<file path="src/rtl/byteen_regfile.sv">
// byteen_regfile: DEPTH x (8*NUM_BYTES) register bank with per-byte write
// enables, a registered read port and a sequenced bulk-clear engine.
//
// Optional feature, enabled by defining BYTEEN_REGFILE_BYPASS_EN:
//   same-cycle read and write of one entry returns the merged (post-write)
//   word. Without the macro the read returns the stored (pre-write) word
//   and no forwarding logic is built.
//
// state | meaning
// ------+------------------------------------------------------------
// IDLE  | normal operation; reads and writes accepted
// CLEAR | zeroing entry[ptr] each cycle; busy=1, reads/writes ignored
module byteen_regfile #(
  parameter int NUM_BYTES = 2,
  parameter int DEPTH     = 8,
  localparam int AW       = $clog2(DEPTH),
  localparam int DW       = 8 * NUM_BYTES
) (
  input  logic                 clk,
  input  logic                 resetn,
  input  logic                 clr_req,
  output logic                 busy,
  input  logic                 wr_en,
  input  logic [AW-1:0]        wr_addr,
  input  logic [NUM_BYTES-1:0] byteena,
  input  logic [DW-1:0]        wr_data,
  input  logic                 rd_en,
  input  logic [AW-1:0]        rd_addr,
  output logic [DW-1:0]        rd_data,
  output logic                 rd_valid
);

  typedef enum logic {IDLE = 1'b0, CLEAR = 1'b1} state_t;

  localparam logic [AW:0] DEPTH_W = (AW+1)'(DEPTH);

  state_t        state, state_nxt;
  logic [AW-1:0] ptr;
  logic          last_entry;
  logic          wr_acc;
  logic          rd_acc;
  logic          rd_in_range;
  logic [DW-1:0] rd_word;
  logic [DW-1:0] mem [DEPTH];

  assign last_entry  = (ptr == AW'(DEPTH - 1));
  // A clear request in the same cycle wins over a write; the write is dropped.
  assign wr_acc      = wr_en && !busy && !clr_req && ({1'b0, wr_addr} < DEPTH_W);
  assign rd_acc      = rd_en && !busy;
  assign rd_in_range = ({1'b0, rd_addr} < DEPTH_W);

  // State register and clear pointer; pointer parks at 0 outside CLEAR.
  always_ff @(posedge clk or negedge resetn) begin
    if (!resetn) begin
      state <= IDLE;
      ptr   <= '0;
    end else begin
      state <= state_nxt;
      if (state == CLEAR) ptr <= ptr + 1'b1;
      else                ptr <= '0;
    end
  end

  // Next-state: a request in IDLE starts a sweep; it ends after the last entry.
  always_comb begin
    state_nxt = state;
    case (state)
      IDLE:    if (clr_req)    state_nxt = CLEAR;
      CLEAR:   if (last_entry) state_nxt = IDLE;
      default: state_nxt = IDLE;
    endcase
  end

  // Outputs decoded from state: busy covers exactly the DEPTH sweep cycles.
  always_comb begin
    busy = 1'b0;
    if (state == CLEAR) busy = 1'b1;
  end

  // Storage: sweep zeroes entry[ptr]; accepted writes update enabled lanes only.
  always_ff @(posedge clk or negedge resetn) begin
    if (!resetn) begin
      for (int e = 0; e < DEPTH; e++) mem[e] <= '0;
    end else begin
      for (int e = 0; e < DEPTH; e++) begin
        if (busy && (ptr == AW'(e))) begin
          mem[e] <= '0;
        end else if (wr_acc && (wr_addr == AW'(e))) begin
          for (int b = 0; b < NUM_BYTES; b++)
            if (byteena[b]) mem[e][8*b +: 8] <= wr_data[8*b +: 8];
        end
      end
    end
  end

  // Read word selection; out-of-range addresses read as zero.
  always_comb begin
    rd_word = '0;
    if (rd_in_range) rd_word = mem[rd_addr];
`ifdef BYTEEN_REGFILE_BYPASS_EN
    if (wr_acc && (wr_addr == rd_addr)) begin
      for (int b = 0; b < NUM_BYTES; b++)
        if (byteena[b]) rd_word[8*b +: 8] = wr_data[8*b +: 8];
    end
`endif
  end

  // Registered read port: data holds between reads, valid pulses per read.
  always_ff @(posedge clk or negedge resetn) begin
    if (!resetn) begin
      rd_data  <= '0;
      rd_valid <= 1'b0;
    end else begin
      rd_valid <= rd_acc;
      if (rd_acc) rd_data <= rd_word;
    end
  end

endmodule

</file>
<file path="config.mk">
export PLATFORM = ihp-sg13g2
export DESIGN_NAME = byteen_regfile
export DESIGN_NICKNAME = d
export VERILOG_FILES = /design/src/rtl/byteen_regfile.sv
export SDC_FILE = /design/constraint.sdc
export NUM_CORES = 1
export LEC_CHECK = 0
export BUFFER_PORTS_ARGS = -buffer_cell sg13g2_buf_2
export CAP_MARGIN = 20
export CORE_MARGIN = 20
export CORE_UTILIZATION = 60
export DETAILED_ROUTE_END_ITERATION = 12
export GPL_TIMING_DRIVEN = 0
export PLACE_DENSITY = 0.9
export SLEW_MARGIN = 40
export SYNTH_ARGS = -nofsm -noshare
export SYNTH_HDL_FRONTEND = slang
export SYNTH_SLANG_ARGS = --single-unit
</file>
<file path="constraint.sdc">
create_clock -name clk -period 1.89 [get_ports clk]
set_input_delay 0.0945 -clock clk [delete_from_list [all_inputs] [get_ports clk]]
set_output_delay 0.0945 -clock clk [all_outputs]
set_load 0.01 [all_outputs]
</file>
==> impl_metrics.yaml <==
floorplan:
  dieArea_mm2: 0.0370
  core_area_mm2: 0.0224
  num_rows: 39
  ios: 47
  taps: 0
  die_y_um: 192
  start_util: 0.622
  die_x_um: 192
global_route:
  grt_pass1_wl_um: 42300
  grt_max_degree: 17
  grt_pass1_vias: 5666
  antenna_found_initial: 0
  gr-total-overflow: 0
  track_usage: 0.103
sta:
  slew_violations: 0
  fin_ws_ns: 0.441
  min_period_ns: 1.45
  rsz0062_at_grt: "false"
  skew_ns: 0.00853
  clock.fmax_mhz: 690
  setup_viol: 0
  worst_pin_slew_ns: 0.372
  slew_headroom: 0.852
  fin_crit_sh: 0.767
  drv_fanout: 1
  hold_viol: 0
status:
  status: "finished with violations"
  violations: "max-fanout violations"
detailed_routing:
  dr_total_vias: 5154
  wl_per_cell_um: 37.4
  drtPass1Iterations: 4
  drc: 0
  ant_nets: 0
  drtIter0Drc: 312
  wirelength_um: 27700
  viasPerCell: 6.96
pwr:
  sw_frac_of_total: 0.189
  p_comb_frac: 0.120
  clkPwrFrac: 0.380
  leakagePower_nw: 544
  peakVddDrop_mv: 9.89
  p_int_w: 0.00773
  power_switching_w: 0.00180
  seqPwrFrac: 0.500
  pwr_density_cell_mw_per_mm2: 593
synthesis:
  synth_ff_type: "dfrbpq_1"
  syn_area_mm2: 0.0139
  synth.mux.area_fraction: 0.316
  synthSimpleGateAreaFrac: 0.111
  synth-compound-area-share: 0.00130
  synth_seq_area_share: 0.525
  synth_area_per_cell_um2: 22.8
  synth-xor-area-share: 0.00104
  synth_cell_types: 23
  syn_inst: 609
  synth-seq-cells: 149
  synth_nets: 638
  synth_comb_area_leader: "multiplexers"
  yosys_warnings: 1
layout:
  regArea_mm2: 0.00730
  multiInputGateArea_mm2: 0.00597
  n_antenna_cell: 0
  final_core_util: 0.718
  area_growth_pct: 15.4
  final_cell_mix: "mux2_1 (200), dfrbpq_1 (149), and2_1 (80)"
  final_common_cell: "mux2_1"
  drive_gt1_frac: 0.177
  n_fill_cell: 825
  fin_nets: 760
cts:
  post-cts-setup-buffer-count: 0
  cts_tree: "done"
  clock_sinks: 149
  cts_buffer_depth: 3
  cts_resized: 0
  cts_made_buffers: 49
  clk_latency_ns: 0.37
  cts.clk_slew.worst_paths_ns: 0.03
  h-tree-depth: 5
  clock_tree.root_cell: "buf_8"
worst_setup_path:
  startpoint_type: "flip-flop"
  cp_num_buf_inv: 4
  cp_common_cell: "nor2b_1"
  cp_max_fo: 8
  cp-end-kind: "flip-flop"
  critPathArrivalTime_ns: 1.70
  critical_path.cell_chain: "buf_8, nor2b_1, nor2b_1, buf_2, buf_8, buf_1, nor2b_1, mux2_1"
  critical_path.max_stage_delay_ns: 0.20
  required_ns: 2.14
  cp_slowest_cell: "dfrbpq_1"
  cp_top_family: "buffers and inverters"
  critPathKind: "flip-flop to flip-flop"
run:
  max-cap-violations: 0
hold_path:
  hold_path.class: "primary input to flip-flop"
placed_design:
  place.gp.congestion: 0.492
  detailed_place_hpwl_um: 19400
  post-place-ws_ns: 0.309
  portBuffers: 27
final timing paths:
path                                    startpoint  slack, ns                 endpoint  cells past startpoint
max                                state$_DFF_PN0_       0.44      mem[67]$_DFFE_PN0P_                      8
min                                    wr_data[12]       0.04      mem[12]$_DFFE_PN0P_                      2
max reg2reg                        state$_DFF_PN0_       0.44      mem[67]$_DFFE_PN0P_                      8
min reg2reg                rd_data[13]$_DFFE_PN0P_       0.31  rd_data[13]$_DFFE_PN0P_                      1
max in group asynchronous                   resetn       0.98      mem[94]$_DFFE_PN0P_                      5
min in group asynchronous                   resetn       0.10   rd_data[6]$_DFFE_PN0P_                      2
metal layers:
metal | up-vias | global-route usage | wire length, um
Metal1 | 2477 | - | -
Metal2 | 2507 | 0.257 | 13900
Metal3 | 170 | 0.162 | 12400
Metal4 | 0 | 0.00427 | 1480
Metal5 | - | 0 | 0
per-stage QoR:
step / total power, W / hold WS (ns) / TNS, ns / std cells / instance area, um2
2_1_floorplan: 0.00551 / 0.192 / 0 / 609 / 13900
3_3_place_gp: 0.00580 / 0.282 / -17.25 / 636 / 14200
3_5_place_dp: 0.00589 / 0.294 / 0 / 679 / 14500
4_1_cts: 0.00953 / 0.0256 / 0 / 740 / 16100
5_1_grt: 0.00980 / 0.0300 / 0 / 740 / 16100
6_report: 0.00953 / 0.0373 / 0 / 740 / 16100
worst reg2reg max path: stages, from the launching register on:
cell and delay [ns]:
dfrbpq_1 0.20, buf_8 0.10, nor2b_1 0.21, nor2b_1 0.19
buf_2 0.16, buf_8 0.10, buf_1 0.18, nor2b_1 0.08
mux2_1 0.12
what timing repair did:
item                                    CTS  global route
endpoints found under the hold margin     1             0
hold buffers                              1             0
endpoints found under the setup margin    0             0
area by class of cell:
cell class / count / share of cell area
Clock inverter: 11 / 0.00373
Clock buffer: 49 / 0.0937
Multi-Input combinational cell: 398 / 0.372
Inverter: 3 / 0.00102
Timing Repair Buffer: 71 / 0.0357
Sequential cell: 149 / 0.455
Buffer: 59 / 0.0389
synthesized netlist by cell type, types with 2 or more instances:
master,number,area share
nor2_2,2,0.0016
nor2b_1,51,0.033
buf_4,6,0.0063
buf_1,17,0.0089
nand4_1,2,0.0016
inv_1,3,0.0012
nand2_1,4,0.0021
nand2b_1,12,0.0078
mux2_2,8,0.011
nor2_1,16,0.0083
buf_2,30,0.020
mux2_1,200,0.26
mux4_1,16,0.044
and2_1,80,0.052
dfrbpq_1,149,0.52
buf_8,6,0.010
sequential cells by signal (all words and copies together) (netlist names):
register / count
mem: 128
rd_data: 16
ptr: 3
rd_valid: 1
state: 1
power groups by stage:
stage / sequential [W] / combinational (W) / clock [W]
finish: 0.00476 / 0.00114 / 0.00362
global placement: 0.00479 / 0.00101 / 0
CTS: 0.00476 / 0.00113 / 0.00363
detailed placement: 0.00479 / 0.00110 / 0
floorplan: 0.00478 / 0.000738 / 0
global route: 0.00478 / 0.00123 / 0.00379
kinds of logic (layout without fill, tap and decap cells):
logic type,Yosys count,count (layout)
muxes,224,224
and+or+nand+nor,171,171
DFF,149,149
buffers and inverters,62,193
AOI/OAI and AO/OA,2,2
xor gates and xnor gates,1,1
Note: power is estimated with default switching activity, not from simulation.
